**src/rtl/scope_pkg.sv**
```systemverilog
// scope_pkg: frame-buffer geometry, colours and writer state encoding shared with the VGA scan-out.
package scope_pkg;

    localparam int FB_W     = 640;
    localparam int FB_H     = 480;
    localparam int ADDR_W   = 19;
    localparam int SAMPLE_W = 8;
    localparam int ROW_W    = 10;
    localparam int COL_W    = 10;

    localparam logic [11:0] COLOR_BLACK = 12'h000;
    localparam logic [11:0] COLOR_GREEN = 12'h010;

    typedef enum logic [1:0] {
        IDLE,
        LOAD,
        WRITE,
        DONE
    } state_t;

endpackage

```
**src/rtl/sample_to_row.sv**
```systemverilog
// sample_to_row: maps a sample code to its centre row and the clipped trace band around it.
module sample_to_row #(
    parameter int FB_H     = 480,
    parameter int SAMPLE_W = 8,
    parameter int THICK    = 3
) (
    input  logic [SAMPLE_W-1:0]          sample,
    output logic [scope_pkg::ROW_W-1:0]  centre,
    output logic [scope_pkg::ROW_W-1:0]  band_lo,
    output logic [scope_pkg::ROW_W-1:0]  band_hi
);

    localparam int RW   = scope_pkg::ROW_W;
    localparam int PW   = SAMPLE_W + 9;
    localparam int HALF = (THICK - 1) / 2;

    logic [PW-1:0] prod;
    logic [RW:0]   hi_ext;

    // Full-width product so the shift sees every bit; code 0 lands on the bottom row.
    always_comb begin
        prod    = PW'(sample) * PW'(FB_H - 1);
        centre  = RW'(FB_H - 1) - RW'(prod >> SAMPLE_W);
        band_lo = (centre < RW'(HALF)) ? '0 : centre - RW'(HALF);
        hi_ext  = {1'b0, centre} + (RW + 1)'(HALF);
        band_hi = (hi_ext > (RW + 1)'(FB_H - 1)) ? RW'(FB_H - 1) : hi_ext[RW-1:0];
    end

endmodule

```
**src/rtl/trace_column_writer.sv**
```systemverilog
// trace_column_writer: renders one sample per column into the frame buffer during vblank.
module trace_column_writer #(
    parameter int          FB_W        = scope_pkg::FB_W,
    parameter int          FB_H        = scope_pkg::FB_H,
    parameter int          ADDR_W      = scope_pkg::ADDR_W,
    parameter int          SAMPLE_W    = scope_pkg::SAMPLE_W,
    parameter int          THICK       = 3,
    parameter logic [11:0] TRACE_COLOR = scope_pkg::COLOR_GREEN,
    parameter logic [11:0] BG_COLOR    = scope_pkg::COLOR_BLACK
) (
    input  logic                clk_25MHz,
    input  logic                rst,
    input  logic [SAMPLE_W-1:0] sample_data,
    input  logic                sample_valid,
    output logic                sample_ready,
    input  logic                freeze,
    input  logic                vblank,
    output logic                fb_we,
    output logic [ADDR_W-1:0]   fb_addr,
    output logic [11:0]         fb_wdata,
    output logic [9:0]          wr_col,
    output logic                col_done
);

    import scope_pkg::*;

    state_t              state, state_next;
    logic [SAMPLE_W-1:0] sample_q;
    logic [ROW_W-1:0]    row, centre, centre_q, lo, lo_q, hi, hi_q;
    logic [ADDR_W-1:0]   addr;
    logic                accept, in_band;

    sample_to_row #(
        .FB_H     (FB_H),
        .SAMPLE_W (SAMPLE_W),
        .THICK    (THICK)
    ) u_map (
        .sample  (sample_q),
        .centre  (centre),
        .band_lo (lo),
        .band_hi (hi)
    );

    always_comb begin
        sample_ready = (state == IDLE) && !freeze && !rst;
        accept       = sample_valid && sample_ready;
        fb_we        = (state == WRITE) && vblank && !rst;
        in_band      = (row >= lo_q) && (row <= hi_q);
        fb_addr      = addr;
        fb_wdata     = (fb_we && in_band) ? TRACE_COLOR : BG_COLOR;
        col_done     = (state == DONE);
        state_next   = (state == IDLE)  ? (accept ? LOAD : IDLE) :
                       (state == LOAD)  ? WRITE :
                       (state == WRITE) ? ((fb_we && row == ROW_W'(FB_H - 1)) ? DONE : WRITE) :
                                          IDLE;
    end

    // Row address steps by a frame width per write instead of multiplying row*FB_W.
    always_ff @(posedge clk_25MHz) begin
        if (rst) begin
            state    <= IDLE;
            sample_q <= '0;
            centre_q <= '0;
            lo_q     <= '0;
            hi_q     <= '0;
            row      <= '0;
            addr     <= '0;
            wr_col   <= '0;
        end else begin
            state <= state_next;
            if (accept)
                sample_q <= sample_data;
            if (state == LOAD) begin
                centre_q <= centre;
                lo_q     <= lo;
                hi_q     <= hi;
                row      <= '0;
                addr     <= ADDR_W'(wr_col);
            end
            if (fb_we) begin
                row  <= row + ROW_W'(1);
                addr <= addr + ADDR_W'(FB_W);
            end
            if (state == DONE)
                wr_col <= (wr_col == 10'(FB_W - 1)) ? '0 : wr_col + 10'd1;
        end
    end

    assert property (@(posedge clk_25MHz) disable iff (rst)
        state == WRITE |-> (lo_q <= centre_q && centre_q <= hi_q));

endmodule

```
**config.mk**
```make
export PLATFORM = ihp-sg13g2
export DESIGN_NAME = trace_column_writer
export DESIGN_NICKNAME = d
export VERILOG_FILES = /design/src/rtl/scope_pkg.sv /design/src/rtl/sample_to_row.sv /design/src/rtl/trace_column_writer.sv
export SDC_FILE = /design/constraint.sdc
export NUM_CORES = 1
export LEC_CHECK = 0
export ABC_CLOCK_PERIOD_IN_PS = 3150
export CAP_MARGIN = 10
export CORE_ASPECT_RATIO = 0.8
export CORE_MARGIN = 20
export CORE_UTILIZATION = 65
export DETAILED_ROUTE_END_ITERATION = 16
export DONT_BUFFER_PORTS = 1
export GPL_ROUTABILITY_DRIVEN = 1
export HOLD_SLACK_MARGIN = 0.12
export PLACE_DENSITY = 0.94
export SYNTH_ARGS = -nofsm -noshare
export SYNTH_HDL_FRONTEND = slang
export SYNTH_SLANG_ARGS = --single-unit
```
**constraint.sdc**
```tcl
create_clock -name clk_25MHz -period 3.15 [get_ports clk_25MHz]
set_input_delay 0 -clock clk_25MHz [delete_from_list [all_inputs] [get_ports clk_25MHz]]
set_output_delay 0 -clock clk_25MHz [all_outputs]
set_load 0.005 [all_outputs]
```
**ihp-sg13g2_excerpts/config.mk**
```make
# Some lines of ihp-sg13g2/config.mk
# A value set with ?= is a default, which the design's own settings replace.
export DONT_USE_CELLS += \
sg13g2_lgcp_1 \
sg13g2_sighold \
sg13g2_slgcp_1 \
sg13g2_dfrbp_2
export CORE_MARGIN ?= 17.5
export PLACE_DENSITY ?= 0.65
export MIN_ROUTING_LAYER    ?= Metal2
export MAX_ROUTING_LAYER    ?= Metal5
```
**ihp-sg13g2_excerpts/tech.lef**
```lef
# Some lines of ihp-sg13g2/lef/sg13g2_tech.lef
LAYER Metal2
  TYPE ROUTING ;
  DIRECTION VERTICAL ;
  PITCH 0.48 ;
  WIDTH 0.20 ;
END Metal2
LAYER Metal3
  TYPE ROUTING ;
  DIRECTION HORIZONTAL ;
  PITCH 0.42 ;
  WIDTH 0.20 ;
END Metal3
LAYER Metal4
  TYPE ROUTING ;
  DIRECTION VERTICAL ;
  PITCH 0.48 ;
  WIDTH 0.20 ;
END Metal4
LAYER Metal5
  TYPE ROUTING ;
  DIRECTION HORIZONTAL ;
  PITCH 0.42 ;
  WIDTH 0.20 ;
END Metal5
# Some lines of ihp-sg13g2/lef/sg13g2_stdcell.lef
SITE CoreSite
  CLASS CORE ;
  SIZE 0.48 BY 3.78 ;
END CoreSite
```
**ihp-sg13g2_excerpts/setRC.tcl**
```tcl
# Some lines of ihp-sg13g2/setRC.tcl
# kohm/um and pF/um, for estimates until the routed wires are extracted.
set_layer_rc -layer Metal2 -resistance 2.53519E-03 -capacitance 1.69121E-04
set_layer_rc -layer Metal3 -resistance 1.54329E-03 -capacitance 1.82832E-04
set_layer_rc -layer Metal4 -resistance 6.31424E-04 -capacitance 1.66454E-04
set_layer_rc -layer Metal5 -resistance 6.84051E-04 -capacitance 8.57431E-05
set_wire_rc -signal -resistance 2.07259E-03 -capacitance 1.73072E-04
set_wire_rc -clock -resistance 2.48603E-03 -capacitance 1.44812E-04
```
**ihp-sg13g2_excerpts/cells.lib**
```liberty
/* Parts of the Liberty data used for synthesis and timing (excerpt, values as in the source). It
   holds, for a selection of cell families, the type with the most instances after synthesis of run
   1. Some cells of the worst setup path after layout of run 1 are included. Some of that path's
   arcs have their delay table, with only the index points near the path's slews and loads. Where
   several tables fit an arc's edges, the slowest sets its delay; tables that set no delay on this
   path are left out. The other tables are samples, cut to their first index points. Everything else
   is left out. */
/* ihp-sg13g2/lib/sg13g2_stdcell_typ_1p20V_25C.lib */
library (sg13g2_stdcell_typ_1p20V_25C) {
  delay_model : table_lookup;
  capacitive_load_unit (1,pf);
  leakage_power_unit : "1pW";
  time_unit : "1ns";
  voltage_unit : "1V";
  input_threshold_pct_fall : 50;
  input_threshold_pct_rise : 50;
  nom_temperature : 25;
  nom_voltage : 1.2;
  output_threshold_pct_fall : 50;
  output_threshold_pct_rise : 50;
  slew_lower_threshold_pct_fall : 20;
  slew_lower_threshold_pct_rise : 20;
  slew_upper_threshold_pct_fall : 80;
  slew_upper_threshold_pct_rise : 80;
  operating_conditions (sg13g2_stdcell_typ_1p20V_25C) {
    process : 1;
    temperature : 25;
    voltage : 1.2;
  }
  power_lut_template (POWER_7x7ds1) {
    variable_1 : input_transition_time;
    variable_2 : total_output_net_capacitance;
  }
  lu_table_template (TIMING_DELAY_7x7ds1) {
    variable_1 : input_net_transition;
    variable_2 : total_output_net_capacitance;
  }
  power_lut_template (passive_POWER_7x1ds1) {
    variable_1 : input_transition_time;
  }
  cell (sg13g2_a21o_1) {
    area : 12.7008;
    pin (X) {
      direction : "output";
      function : "((A1*A2)+B1)";
      timing () {
        related_pin : "A1";
        timing_sense : positive_unate;
        timing_type : combinational;
        when : "!B1";
        cell_rise (TIMING_DELAY_7x7ds1) {
          index_1 ("0.0966, 0.174");
          index_2 ("0.001, 0.0234");
          values ( \
            "0.116643, 0.187459", \
            "0.142067, 0.214006" \
          );
        }
      }
    }
    pin (A1) {
      direction : "input";
      capacitance : 0.00271758;
    }
    pin (A2) {
      direction : "input";
      capacitance : 0.00280734;
    }
    pin (B1) {
      direction : "input";
      capacitance : 0.00263163;
    }
  }
  cell (sg13g2_a21oi_1) {
    area : 9.072;
    cell_leakage_power : 114.477;
    pin (Y) {
      direction : "output";
      function : "!((A1*A2)+B1)";
      internal_power () {
        related_pin : "B1";
        rise_power (POWER_7x7ds1) {
          index_1 ("0.0186, 0.0966, 0.174");
          index_2 ("0.001, 0.0234, 0.039");
          values ( \
            "0.00220478, 0.00264468, 0.0026041", \
            "0.00214634, 0.00240001, 0.00244723", \
            "0.00229774, 0.00232475, 0.00238325" \
          );
        }
      }
    }
    pin (A1) {
      direction : "input";
      capacitance : 0.00301392;
    }
    pin (A2) {
      direction : "input";
      capacitance : 0.00304949;
    }
    pin (B1) {
      direction : "input";
      capacitance : 0.00287829;
    }
  }
  cell (sg13g2_buf_2) {
    area : 9.072;
    pin (X) {
      direction : "output";
      function : "A";
      timing () {
        related_pin : "A";
        timing_sense : positive_unate;
        timing_type : combinational;
        cell_rise (TIMING_DELAY_7x7ds1) {
          index_1 ("0.0186, 0.0966, 0.174, 0.3294");
          index_2 ("0.001, 0.0468, 0.078");
          values ( \
            "0.0560683, 0.126202, 0.169967", \
            "0.0935084, 0.164723, 0.20844", \
            "0.117733, 0.190429, 0.234213", \
            "0.152792, 0.229717, 0.272788" \
          );
        }
      }
    }
    pin (A) {
      direction : "input";
      capacitance : 0.00261926;
    }
  }
  cell (sg13g2_dfrbpq_1) {
    area : 48.9888;
    cell_leakage_power : 510.516;
    pin (Q) {
      direction : "output";
      function : "IQ";
    }
    pin (CLK) {
      direction : "input";
      capacitance : 0.00276968;
      internal_power () {
        rise_power (passive_POWER_7x1ds1) {
          index_1 ("0.0186, 0.0966, 0.174");
          values ( \
            "0.0110468, 0.0106605, 0.0106869" \
          );
        }
      }
    }
    pin (D) {
      direction : "input";
      capacitance : 0.00141962;
    }
    pin (RESET_B) {
      direction : "input";
      capacitance : 0.00508666;
    }
    ff (IQ,IQN) {
      clear : "RESET_B'";
      clocked_on : "CLK";
      next_state : "D";
    }
  }
  cell (sg13g2_dfrbpq_2) {
    area : 50.8032;
    pin (Q) {
      direction : "output";
      function : "IQ";
      timing () {
        related_pin : "CLK";
        timing_sense : non_unate;
        timing_type : rising_edge;
        cell_rise (TIMING_DELAY_7x7ds1) {
          index_1 ("0.0186, 0.0966");
          index_2 ("0.001, 0.0468, 0.078");
          values ( \
            "0.167479, 0.239245, 0.282804", \
            "0.205028, 0.276785, 0.320311" \
          );
        }
      }
    }
    pin (CLK) {
      direction : "input";
      capacitance : 0.00277906;
    }
    pin (D) {
      direction : "input";
      capacitance : 0.00142328;
    }
    pin (RESET_B) {
      direction : "input";
      capacitance : 0.00513072;
    }
    ff (IQ,IQN) {
      clear : "RESET_B'";
      clocked_on : "CLK";
      next_state : "D";
    }
  }
  cell (sg13g2_nand2_1) {
    area : 7.2576;
    cell_leakage_power : 81.2456;
    pin (Y) {
      direction : "output";
      function : "!(A*B)";
    }
    pin (A) {
      direction : "input";
      capacitance : 0.00288593;
    }
    pin (B) {
      direction : "input";
      capacitance : 0.00297812;
    }
  }
  cell (sg13g2_nor2_1) {
    area : 7.2576;
    cell_leakage_power : 82.9235;
    pin (Y) {
      direction : "output";
      function : "!(A+B)";
      timing () {
        related_pin : "A";
        timing_sense : negative_unate;
        timing_type : combinational;
        cell_fall (TIMING_DELAY_7x7ds1) {
          index_1 ("0.0186, 0.0966, 0.174");
          index_2 ("0.001, 0.0234");
          values ( \
            "0.025147, 0.0766595", \
            "0.0514367, 0.123247", \
            "0.0665129, 0.158645" \
          );
        }
      }
    }
    pin (A) {
      direction : "input";
      capacitance : 0.00304068;
    }
    pin (B) {
      direction : "input";
      capacitance : 0.00291906;
    }
  }
  cell (sg13g2_o21ai_1) {
    area : 9.072;
    cell_leakage_power : 126.64;
    pin (Y) {
      direction : "output";
      function : "!((A1+A2)*B1)";
    }
    pin (A1) {
      direction : "input";
      capacitance : 0.00337155;
    }
    pin (A2) {
      direction : "input";
      capacitance : 0.0033406;
    }
    pin (B1) {
      direction : "input";
      capacitance : 0.00320963;
    }
  }
  cell (sg13g2_xnor2_1) {
    area : 14.5152;
    pin (Y) {
      direction : "output";
      function : "!(A^B)";
      timing () {
        related_pin : "B";
        timing_sense : non_unate;
        timing_type : combinational;
        cell_rise (TIMING_DELAY_7x7ds1) {
          index_1 ("0.0186, 0.0966");
          index_2 ("0.001, 0.0234, 0.039");
          values ( \
            "0.04714, 0.18021, 0.270233", \
            "0.0754391, 0.216223, 0.306536" \
          );
        }
      }
    }
    pin (A) {
      direction : "input";
      capacitance : 0.00562179;
    }
    pin (B) {
      direction : "input";
      capacitance : 0.00508831;
    }
  }
}
```
# Word level (Yosys, flattened, before mapping)
# Index checks and enable logic that the tools add are counted.
# word_totals
in_bits	13
output_inout_bits	44
word_cells	48
register_bits	69
# op_classes
add_sub_neg	6
n_reduce_logical	12
multipliers	1
muxes	13
magnitude_cmp	4
n_eq_ne	5
# ops
op	count
$mux 10	5
$mux 19	2
$add 10x1->10 const B	2
$add 19x10->19 const B	1
$mul 8x9->17 const B	1
$add 10x1->11 const B	1
$gt 11x9->1 const B	1
$eq 10x10->1 const B	1
$eq 10x9->1 const B	1
$ge 10x10->1	1
$le 10x10->1	1
$lt 10x1->1 const B	1
$sub 10x1->10 const B	1
$sub 9x9->10 const A	1
$logic_and 1x1->1	8
$mux 2	3
$mux 5	1
$eq 2x2->1 const B	2
$eq 2x1->1 const B	1
$logic_not 1->1	2
$logic_not 2->1	1
$mux 1	2
$reduce_bool 2->1	1

# Depth between registers and ports, before layout
# Gate-level depths: netlist of run 1.
# logic_depth
ltp_word	8
mapped_depth	19

# By module
# Synthesis of run 1 repeated with hierarchy kept, for this count alone.
# unflattened
hier_cells	947
area_unflattened_um2	11683.5
# by_module_without_submodules
module	cells_each	area_each_um2	seq_area_each_um2	n_inst
trace_column_writer	408	6375.5	3380.2	1
sample_to_row	539	5308.0	0.0	1

# Least setup slack after synthesis of run 1
# OpenSTA, ideal clock, no wires.
# synth_timing
kind	flip-flop to flip-flop
startpoint	register sample_q[6]
endpoint	register hi_q[6]
t_required_ps	3033
path_stages_with_launch	19
t_arrival_ps	2273
setup_slack_ps	760
cell_sequence	dfrbpq_1 -> buf_16 -> nor2b_1 -> buf_2 -> nand2b_1 -> a22oi_1 -> and2_1 -> xnor2_1 -> mux2_1 -> buf_2 -> a221oi_1 -> nor4_1 -> xor2_1 -> or2_1 -> buf_2 -> or3_1 -> buf_4 -> a221oi_1 -> a21o_1
# synth_between
elab_chain_len	5
# synth_lines
element	line_no	rtl
start: declaration	trace_column_writer.sv:28	logic [SAMPLE_W-1:0] sample_q;
start signal: assignment	trace_column_writer.sv:72	sample_q <= sample_data;
$mul 8x9->17 (*)	sample_to_row.sv:22	prod = PW'(sample) * PW'(FB_H - 1);
$sub 9x9->10 (*)	sample_to_row.sv:23	centre = RW'(FB_H - 1) - RW'(prod >> SAMPLE_W);
$add 10x1->11 (*)	sample_to_row.sv:25	hi_ext = {1'b0, centre} + (RW + 1)'(HALF);
$gt 11x9->1	sample_to_row.sv:26	band_hi = (hi_ext > (RW + 1)'(FB_H - 1)) ? RW'(FB_H - 1) : hi_ext[RW-1:0];
$mux 10 (*)	sample_to_row.sv:26	
end signal: assignment	trace_column_writer.sv:76	hi_q <= hi;
end: declaration	trace_column_writer.sv:29	logic [ROW_W-1:0] row, centre, centre_q, lo, lo_q, hi, hi_q;
# Every way passes the cells marked *; elsewhere a longest branch is shown, timed or not.
# A chain may end at the register's enable or synchronous reset.

# Worst setup path in the final report of run 1
# layout_timing
startpoint	register sample_q[3]
endpoint	register lo_q[6]
# layout_between
elab_chain_len	4
elab_cells_between_ends	5
# layout_lines
element	line_no	rtl
$mul 8x9->17 (*)	sample_to_row.sv:22	
$sub 9x9->10 (*)	sample_to_row.sv:23	
$sub 10x1->10 / $lt 10x1->1 (equally long branches)	sample_to_row.sv:24	band_lo = (centre < RW'(HALF)) ? '0 : centre - RW'(HALF);
$mux 10 (*)	sample_to_row.sv:24	
end signal: assignment	trace_column_writer.sv:75	lo_q <= lo;
end: declaration	trace_column_writer.sv:29	
# Marks and branches as above.

# Cells and area after synthesis of run 1, for the excerpt's cell types
# synth_cells_by_type
cell	count	area_um2
nand2_1	106	769.3
a21oi_1	95	861.8
nor2_1	88	638.7
o21ai_1	81	734.8
dfrbpq_1	67	3282.2
xnor2_1	37	537.1
a21o_1	21	266.7
buf_2	19	172.4
types not in the excerpt (30)	402	4199.1
total	916	11462.1

# Slew, load and delay along the final worst setup path of run 1
# Loads are pin plus wire capacitance. Wire resistance can move a delay away from a plain table lookup.
# layout_launch
kind	flip-flop to flip-flop
launch_clk_at_ns	0.2839
# layout_path_arcs
cell	arc	edges	wire_delay_in_ns	in_slew_ns	output_load_pF	arc_delay_ns	t_out_ns
dfrbpq_2	CLK->Q	rise->rise	0.0000	0.0295	0.0321	0.2211	0.5050
buf_4	A->X	rise->rise	0.0003	0.0759	0.0443	0.1368	0.6421
buf_8	A->X	rise->rise	0.0008	0.0602	0.0224	0.0844	0.7273
buf_2	A->X	rise->rise	0.0000	0.0261	0.0588	0.1460	0.8734
buf_1	A->X	rise->rise	0.0009	0.1260	0.0255	0.1630	1.0372
nor2_1	A->Y	rise->fall	0.0007	0.1106	0.0217	0.1237	1.1617
o21ai_1	A2->Y	fall->rise	0.0002	0.0959	0.0093	0.1481	1.3099
a21o_1	A1->X	rise->rise	0.0001	0.1315	0.0153	0.1735	1.4836
nand3_1	C->Y	rise->fall	0.0004	0.0755	0.0098	0.1304	1.6144
and2_1	B->X	fall->fall	0.0001	0.1184	0.0099	0.1270	1.7415
xnor2_1	B->Y	fall->rise	0.0001	0.0422	0.0104	0.1122	1.8538
buf_2	A->X	rise->rise	0.0002	0.1220	0.0430	0.1657	2.0197
buf_2	A->X	rise->rise	0.0030	0.0975	0.0323	0.1423	2.1650
nor2_1	B->Y	rise->fall	0.0002	0.0762	0.0038	0.0466	2.2118
a22oi_1	B1->Y	fall->rise	0.0000	0.0564	0.0134	0.1464	2.3582
nand3_1	B->Y	rise->fall	0.0001	0.1475	0.0142	0.1811	2.5394
buf_1	A->X	fall->fall	0.0001	0.1470	0.0052	0.1092	2.6487
a221oi_1	A2->Y	fall->rise	0.0001	0.0300	0.0069	0.1759	2.8246
buf_2	A->X	rise->rise	0.0001	0.1512	0.0250	0.1483	2.9729
buf_1	A->X	rise->rise	0.0004	0.0637	0.0121	0.1015	3.0748
and2_1	A->X	rise->rise	0.0002	0.0582	0.0039	0.0917	3.1667
a221oi_1	A2->Y	rise->fall	0.0000	0.0320	0.0072	0.0890	3.2557
a21oi_1	A2->Y	fall->rise	0.0001	0.0920	0.0030	0.0934	3.3493
# layout_path_end
t_arrival_ns	3.3493
t_required_ns	3.3337
setup_slack_ns	-0.0156

==> results of run 1 <==
==> placed cells by master (no fill, tap or decap), types with 19 or more instances in the layout <==
master | netlist | final
nand2_1 | 106 | 106
a21oi_1 | 95 | 95
buf_1 | 62 | 92
nor2_1 | 88 | 88
o21ai_1 | 81 | 81
tiehi | 1 | 67
dfrbpq_1 | 67 | 66
inv_1 | 33 | 46
nand3_1 | 42 | 42
xnor2_1 | 37 | 37
dlygate4sd3_1 | 0 | 37
a22oi_1 | 33 | 33
nand2b_1 | 27 | 27
a221oi_1 | 25 | 25
nor3_1 | 24 | 24
and2_1 | 22 | 22
a21o_1 | 21 | 21
xor2_1 | 19 | 19
==> cell families (layout without fill, tap and decap cells) <==
logic type,Yosys count,in the layout,share of synthesized area (%)
AND/OR/NAND/NOR,392,392,29.6
AO/OA/AOI/OAI,257,257,22.8
other,2,78,0.127
flip-flops,67,67,28.6
multiplexers,14,14,2.22
buffers and inverters,128,209,9.56
XOR/XNOR,56,56,7.09
==> Yosys cell counts <==
cell | n | area, um^2
nand4_1 | 18 | 196
a21oi_2 | 2 | 29.0
a21oi_1 | 95 | 862
a221oi_1 | 25 | 363
xnor2_1 | 37 | 537
nand3_1 | 42 | 381
a22oi_1 | 33 | 358
and3_1 | 6 | 76.2
xor2_1 | 19 | 276
dfrbpq_1 | 67 | 3280
tiehi | 1 | 7.26
nor3_2 | 4 | 65.3
tielo | 1 | 7.26
buf_4 | 7 | 102
nor4_1 | 5 | 54.4
or3_1 | 4 | 50.8
nor4_2 | 1 | 21.8
nor2_2 | 3 | 32.7
nand2_2 | 3 | 32.7
mux2_1 | 14 | 254
buf_1 | 62 | 450
inv_1 | 33 | 180
or2_1 | 11 | 99.8
nor2b_1 | 14 | 127
nor2_1 | 88 | 639
nand2b_1 | 27 | 245
a21o_1 | 21 | 267
o21ai_1 | 81 | 735
buf_8 | 4 | 94.3
nand2_1 | 106 | 769
buf_2 | 19 | 172
buf_16 | 2 | 90.7
and2_1 | 22 | 200
nand3b_1 | 11 | 140
and4_1 | 2 | 29.0
nor2b_2 | 1 | 12.7
inv_2 | 1 | 7.26
nor3_1 | 24 | 218
==> power by group through the flow <==
stage               Combinational (mW)  Clock [mW]  Sequential [mW]
floorplan                        0.270           0             1.19
global placement                 0.302           0             1.19
detailed placement               0.312           0             1.20
CTS                              0.343        1.11             1.19
global route                     0.414        1.16             1.19
finish                           0.390        1.13             1.19
==> timing repair <==
action                                  4_1_cts  5_1_grt
pin swaps                                     3        7
setup buffers                                 5        8
hold buffers                                 37        0
endpoints found under the setup margin       12       15
endpoints found under the hold margin        63        0
gates resized for setup                       1        8
==> registers in the layout (all words and copies together) (netlist names) <==
| register | cells |
|---|---|
| fb_addr | 19 |
| hi_q | 9 |
| lo_q | 9 |
| row | 10 |
| sample_q | 8 |
| state | 2 |
| wr_col | 10 |
==> worst min-delay path: cells and delay by family (launching register included) <==
| family | cells | cell delay [ps] |
|---|---|---|
| AOI/OAI and AO/OA | 1 | 40 |
| and+or+nand+nor | 1 | 40 |
| DFF | 1 | 180 |
==> area by class of cell <==
type	instances	area (um^2)	area share [%]
clock inverter	13	70.8	0.528
sequential	67	3280	24.5
multi-input combinational	719	7090	52.9
clock buffer	17	749	5.59
timing repair buffer	145	1450	10.8
inverter	34	187	1.40
tie	78	566	4.23
==> worst min path at each step <==
stage / end / depth (start not counted)
finish: lo_q[5]$_SDFFE_PP0P_ / 2
global placement: sample_ready / 1
CTS: lo_q[5]$_SDFFE_PP0P_ / 2
detailed placement: sample_ready / 1
global route: lo_q[5]$_SDFFE_PP0P_ / 2
floorplan: sample_ready / 1
==> layer usage <==
metal	part of all wire, %	up-vias
Metal1	-	3432
Metal2	40	3688
Metal3	40	982
Metal4	18	118
Metal5	1.8	-
==> metrics by stage <==
stage	setup slack, ps	util, %	cells	hold slack [ps]	TNS, ps
2_1_floorplan	760	-	992	38.6	0
3_3_place_gp	200	70.2	986	55.1	0
3_5_place_dp	-120	70.2	987	53.6	-679
4_1_cts	0.105	79.1	1059	295	0
5_1_grt	-42.3	79.9	1073	319	-151
6_report	-15.6	79.9	1073	297	-18.6
==> impl_metrics.toml, run 1 <==
[floorplan]
tap_cells = 0
rows = 30
coreArea_um2 = 16800
ios = 57
design.die.area_um2 = 29900
start_util_pct = 68.4
die_w_um = 188
die_y_um = 159

[pwr]
combPwrFrac_pct = 14.4
sequentialPowerShare_pct = 43.9
switching_share_pct = 22.8
intPower_mw = 2.09
p_leak_nw = 318
power.switching_mw = 0.616
clkPwrFrac_pct = 41.7
power-per-cell-area_nw_per_um2 = 202
p_total_mw = 2.70
peakVddDrop_mv = 4.88

[clock_tree]
clkSinkCount = 67
htreeDepth = 4
cts.path.max_buffers = 2
path_clk_slew_ps = 30
root_buffer = "buf_8"
clk_latency_ps = 310
cts_tree = "built"
numCtsBuffers = 17

[critical_path]
path_depth = 22
cp.required_ps = 3330
crit_fanout = 8
slowest_delay_ps = 220
r2r_slack_ps = -20
r2r_cells = 22
r2r_end = "lo_q[6]$_SDFFE_PP0P_"
rr_startpoint = "sample_q[3]$_SDFFE_PP0P_"
crit_path_end_kind = "flop"
crit_type = "reg2reg"
startpoint_type = "flop"
crit_end = "lo_q[6]$_SDFFE_PP0P_"
cp.buffers_inverters = 9
crit_family = "buffers and inverters"
startpoint = "sample_q[3]$_SDFFE_PP0P_"
path_cells = "buf_4, buf_8, buf_2, buf_1, nor2_1, o21ai_1, a21o_1, nand3_1, and2_1, xnor2_1, buf_2, buf_2, nor2_1, a22oi_1, nand3_1, buf_1, a221oi_1, buf_2, buf_1, and2_1, a221oi_1, a21oi_1"
arrival_ps = 3350
cp_slowest_cell = "dfrbpq_2"
cpMostUsedCell = "buf_2"

[global_routing]
antenna_found_initial = 0
metal3_usage_pct = 21.6
grt_pass1_vias = 7220
use_metal2_pct = 36.5
grtUsagemetal4_pct = 2.32
grt-busiest-layer = "Metal2"
overflow = 0
grt_max_degree = 43
grt_pass1_wl_um = 50700
grt_use_total_pct = 14.6

[routing]
via_count = 8220
wl_metal3_um = 14100
wire_per_inst_um = 32.7
drc = 0
wl_metal2_um = 14000
drt_iter0_drc = 1076
detail-route-antenna-nets = 0
first_pass_iters = 5
via_per_inst = 7.66
metal4_length_um = 6350
drt_wl_total_um = 35100

[sta]
report.final.slew_viol_count = 0
drv_fanout = 1
fmax_ghz = 0.316
final_hold_viol_count = 0
relSlewSlack_pct = 82.8
min_period_ps = 3170
setup_ws_ps = -15.6
setup_violations = 2
post-route-period-util_pct = 100
worst_pin_slew_ps = 431
final.setup_skew_ps = 25.3

[layout]
fin_nets = 1075
antenna_cells = 0
drive_gt1_share_pct = 4.75
fin_area_um2 = 13400
fillCellCount = 605
syn_to_final_growth_pct = 16.8

[run]
drv_cap = 0

[status]
failed_checks = "max-fanout violations, negative setup slack"
status = "complete, but fails checks"

[yosys]
synth-seq-cells = 67
yosysUniqueCellTypes = 38
yosys_warnings = 1
netlist_area_um2 = 11500
syn_area_per_cell_um2 = 12.5
seq_area_frac_synth_pct = 28.6
synthCells = 916

[min_path]
worstHoldStart = "lo_q[5]$_SDFFE_PP0P_"
hp-class = "reg2reg"

[place]
routabilityCongestion = 0.550
io_buffers = 0
place_area_um2 = 11800
dp.final_hpwl_um = 20200
(Power assumes the default switching activity.)
==> inputs of run 2 (changes only) <==
--- a/config.mk
+++ b/config.mk
@@ -5,16 +5,16 @@
 export SDC_FILE = /design/constraint.sdc
 export NUM_CORES = 1
 export LEC_CHECK = 0
-export ABC_CLOCK_PERIOD_IN_PS = 3150
+export ABC_CLOCK_PERIOD_IN_PS = 3700
 export CAP_MARGIN = 10
 export CORE_ASPECT_RATIO = 0.8
 export CORE_MARGIN = 20
-export CORE_UTILIZATION = 65
+export CORE_UTILIZATION = 67
 export DETAILED_ROUTE_END_ITERATION = 16
 export DONT_BUFFER_PORTS = 1
 export GPL_ROUTABILITY_DRIVEN = 1
 export HOLD_SLACK_MARGIN = 0.12
-export PLACE_DENSITY = 0.94
+export PLACE_DENSITY = 0.95
 export SYNTH_ARGS = -nofsm -noshare
 export SYNTH_HDL_FRONTEND = slang
 export SYNTH_SLANG_ARGS = --single-unit
==> constraint.sdc (replaced) <==
create_clock -name clk_25MHz -period 3.7 [get_ports clk_25MHz]
set_input_delay 0 -clock clk_25MHz [delete_from_list [all_inputs] [get_ports clk_25MHz]]
set_output_delay 0 -clock clk_25MHz [all_outputs]
set_load 0.005 [all_outputs]
==> run 2 against run 1 <==
Against the previous run: the run ends with max-fanout violations unresolved; critical path depth shrank 6; global-route usage is essentially flat; highest routed layer unchanged; largest cell class unchanged; final cell count is 3.1% lower.
==> impl_metrics.toml, run 2 (synthesis results as in run 1) <==
[pwr]
peakVddDrop_mv = 2.26
power-per-cell-area_nw_per_um2 = 174
p_leak_nw = 316
p_total_mw = 2.27

[global_routing]
grt_use_total_pct = 14.6
antenna_found_initial = 0
grt_pass1_wl_um = 48500
grt_pass1_vias = 6964
overflow = 0
grt_max_degree = 50

[routing]
wire_per_inst_um = 31.6
detail-route-antenna-nets = 0
first_pass_iters = 5
drt_iter0_drc = 1022
via_count = 7843
via_per_inst = 7.54
drt_wl_total_um = 32900
drc = 0

[place]
place_area_um2 = 11600
routabilityCongestion = 0.548
io_buffers = 0
dp.final_hpwl_um = 19600

[clock_tree]
cts_tree = "built"
clkSinkCount = 67
clk_latency_ps = 300
htreeDepth = 4
cts.path.max_buffers = 2
path_clk_slew_ps = 30
root_buffer = "buf_8"
numCtsBuffers = 17

[critical_path]
crit_type = "reg2reg"
cp.buffers_inverters = 3
crit_family = "simple AND/OR/NAND/NOR gates"
arrival_ps = 3590
crit_path_end_kind = "flop"
cp.required_ps = 3840
startpoint_type = "flop"
crit_fanout = 8
cp_slowest_cell = "a221oi_1"
path_cells = "buf_1, buf_1, buf_1, or2_1, a221oi_1, a221oi_1, nor2_1, o21ai_1, mux2_1, a221oi_1, nor4_1, xor2_1, or2_1, nor3_2, nand3b_1, a221oi_1"
slowest_delay_ps = 300
cpMostUsedCell = "a221oi_1"

[status]
status = "complete, but fails checks"
failed_checks = "max-fanout violations"

[layout]
antenna_cells = 0
mostFrequentLayoutCells = "nand2_1, a21oi_1, nor2_1"
ff_latch_area_um2 = 3280
fillCellCount = 635
multi_input_area_um2 = 7070
fin_area_um2 = 13000
drive_gt1_share_pct = 3.17
fin_nets = 1042
syn_to_final_growth_pct = 13.4
final_common_cell = "nand2_1"
largest_reg_flops = 19

[sta]
rsz0062_at_grt = "false"
fmax_ghz = 0.290
relSlewSlack_pct = 80.9
setup_violations = 0
final.setup_skew_ps = 5.99
worst_pin_slew_ps = 478
report.final.slew_viol_count = 0
final_hold_viol_count = 0
setup_tns_ps = 0
post-route-period-util_pct = 93.3
drv_fanout = 1
min_period_ps = 3450

[floorplan]
die_y_um = 157
ios = 57
coreArea_um2 = 16500
tap_cells = 0
design.die.area_um2 = 29200
start_util_pct = 69.3
rows = 30
die_w_um = 186

[run]
drv_cap = 0

[min_path]
hp-class = "in2reg"
==> run 2: stage by stage <==
stage	cells	hold slack, ps	util (%)	setup WS, ps
floorplan	992	38.6	-	1310
global placement	969	57.1	70.2	692
detailed placement	969	57.7	70.2	513
CTS	1028	166	78.0	421
global route	1040	222	78.6	45.8
finish	1040	237	78.6	249
==> run 2: power by group <==
part / internal, mW / switching [mW]
clock: 0.657 / 0.291
combinational: 0.109 / 0.201
sequential: 0.999 / 0.0114
==> run 2: timing repair <==
item	CTS	global route
hold buffers	29	0
setup endpoints to repair	0	2
endpoints found under the hold margin	65	0
setup buffers	0	3
resized for setup	0	0
==> run 2: final timing paths <==
check | from | endpoint | depth (start not counted) | slack, ps
worst min-delay path | rst | fb_addr[7]$_SDFFE_PP0P_ | 5 | 240
worst min register to register | lo_q[5]$_SDFFE_PP0P_ | lo_q[5]$_SDFFE_PP0P_ | 2 | 300
worst max register to register | sample_q[2]$_SDFFE_PP0P_ | hi_q[1]$_SDFFE_PP0P_ | 16 | 250
worst max-delay path | sample_q[2]$_SDFFE_PP0P_ | hi_q[1]$_SDFFE_PP0P_ | 16 | 250
==> run 2: area by class of cell <==
class,count,share of cell area (%)
Multi-Input combinational cell,719,54.4
Clock buffer,17,5.76
Inverter,34,1.44
Timing Repair Buffer,112,8.29
Tie cell,78,4.35
Clock inverter,13,0.544
Sequential cell,67,25.2
==> run 2: layer usage <==
metal   wire length (um)  global-route usage [%]  vias to the layer above
Metal5               410                   0.183                        -
Metal3             13500                    21.4                      877
Metal1                 -                       -                     3365
Metal2             13600                    36.9                     3540
Metal4              5420                    1.97                       61
==> run 2: worst register-to-register path, stage delays in order (launching register included) <==
cell      delay, ps
dfrbpq_1        250
buf_1           190
buf_1           180
buf_1           230
or2_1           180
a221oi_1        170
a221oi_1        300
nor2_1          120
o21ai_1         130
mux2_1          220
a221oi_1        110
nor4_1          200
xor2_1          170
or2_1           220
nor3_2          110
nand3b_1        270
a221oi_1        220
==> inputs of run 3 (changes only) <==
--- a/config.mk
+++ b/config.mk
@@ -8,7 +8,6 @@
 export ABC_CLOCK_PERIOD_IN_PS = 3700
 export CAP_MARGIN = 10
 export CORE_ASPECT_RATIO = 0.8
-export CORE_MARGIN = 20
 export CORE_UTILIZATION = 67
 export DETAILED_ROUTE_END_ITERATION = 16
 export DONT_BUFFER_PORTS = 1
==> run 3 against run 2 <==
Against the previous run: critical endpoint unchanged; the flow still finishes with violations (max-fanout violations); largest power group unchanged; combinational power decreased by 2%; fmax increased by 1.2%; highest routed layer unchanged; flip-flop and latch count unchanged.
==> impl_metrics.toml, run 3 (synthesis results as in run 1) <==
[status]
status = "complete, but fails checks"
failed_checks = "max-fanout violations"

[critical_path]
crit_end = "hi_q[1]$_SDFFE_PP0P_"
startpoint_type = "flop"
cp.required_ps = 3860
r2r_slack_ps = 290
crit_fanout = 7
arrival_ps = 3570
r2r_end = "hi_q[1]$_SDFFE_PP0P_"
startpoint = "sample_q[5]$_SDFFE_PP0P_"
crit_type = "reg2reg"
crit_path_end_kind = "flop"
r2r_cells = 16
rr_startpoint = "sample_q[5]$_SDFFE_PP0P_"

[clock_tree]
numCtsBuffers = 17
clk_latency_ps = 300
cts_tree = "built"
cts_resized = 0
root_buffer = "buf_8"
cts.path.max_buffers = 2
path_clk_slew_ps = 30
clkSinkCount = 67
htreeDepth = 4

[run]
drv_cap = 0

[floorplan]
die_y_um = 152
rows = 30
coreArea_um2 = 16500
ios = 57
design.die.area_um2 = 27500
tap_cells = 0
die_w_um = 181
start_util_pct = 69.3

[min_path]
hp-class = "reg2reg"

[sta]
drv_fanout = 1
holdWs_ps = 293
setup_tns_ps = 0
final.setup_skew_ps = 8.16
setup_violations = 0
relSlewSlack_pct = 83.1
report.final.slew_viol_count = 0
fmax_ghz = 0.293
post-route-period-util_pct = 92.2
worst_pin_slew_ps = 423
rsz0062_at_grt = "false"
min_period_ps = 3410
final_hold_viol_count = 0

[global_routing]
grt_pass1_wl_um = 46200
antenna_found_initial = 0
grt_max_degree = 51
grt_use_total_pct = 14.5
grt_pass1_vias = 6818
overflow = 0

[layout]
instances_no_fill = 1033
post-route-util_pct = 78.2
largest_reg_flops = 19
drive_gt1_share_pct = 3.10
fin_nets = 1035
mostFrequentLayoutCells = "nand2_1, a21oi_1, nor2_1"
antenna_cells = 0
syn_to_final_growth_pct = 12.9
final_common_cell = "nand2_1"

[routing]
drc = 0
wire_per_inst_um = 30.2
drt_iter0_drc = 1129
drt_wl_total_um = 31200
detail-route-antenna-nets = 0
via_count = 7649
via_per_inst = 7.40
first_pass_iters = 6

[pwr]
peakVddDrop_mv = 5.58
power-per-cell-area_nw_per_um2 = 176
p_leak_nw = 318

[place]
dp.final_hpwl_um = 18800
dp_cells = 967
routabilityCongestion = 0.542
io_buffers = 0
run 3: cell type report:
cell class	instances	area, um^2
clock buffer	17	749
fill	639	3610
inverter	34	187
timing repair buffer	105	1020
tie	78	566
sequential	67	3280
multi-input combinational	719	7070
clock inverter	13	70.8
run 3: worst min-delay path by stage:
stage	from	endpoint	slack, ps	cells past startpoint
2_1_floorplan	freeze	sample_ready	40	1
3_3_place_gp	freeze	sample_ready	60	1
3_5_place_dp	freeze	sample_ready	60	1
4_1_cts	lo_q[5]$_SDFFE_PP0P_	lo_q[5]$_SDFFE_PP0P_	290	2
5_1_grt	lo_q[5]$_SDFFE_PP0P_	lo_q[5]$_SDFFE_PP0P_	320	2
6_report	lo_q[5]$_SDFFE_PP0P_	lo_q[5]$_SDFFE_PP0P_	290	2
run 3: repair_timing:
item,in CTS,in global routing
endpoints found under the hold margin,55,0
hold buffers,28,0
setup buffers,0,0
run 3: power by group:
group | switching (mW) | total, mW | internal (mW)
registers | 0.0111 | 1.01 | 0.999
logic | 0.194 | 0.302 | 0.108
clock network | 0.309 | 0.967 | 0.658
run 3: worst max-delay path: stages, from the launching register on:
cell	delay, ps
dfrbpq_1	260
buf_1	180
buf_1	190
buf_1	190
o21ai_1	100
a22oi_1	190
nand3_1	150
a21oi_1	180
o21ai_1	210
a21o_1	210
a221oi_1	180
a21o_1	160
a21o_1	120
nand4_1	280
a21oi_1	240
nand3b_1	260
a221oi_1	180
run 3: stage by stage:
stage	setup WS, ps	instance area (um^2)	power [mW]
2_1_floorplan	1310	12000	1.24
3_5_place_dp	578	11600	1.27
4_1_cts	408	12900	2.24
5_1_grt	24.0	12900	2.34
6_report	288	12900	2.28
3_3_place_gp	659	11600	1.27
run 3: metal layers:
| layer | wire length (um) | vias to the layer above | track usage (%) |
|---|---|---|---|
| Metal1 | - | 3351 | - |
| Metal2 | 13300 | 3495 | 36.2 |
| Metal3 | 12900 | 752 | 21.4 |
| Metal4 | 4670 | 51 | 2.38 |
| Metal5 | 265 | - | 0 |
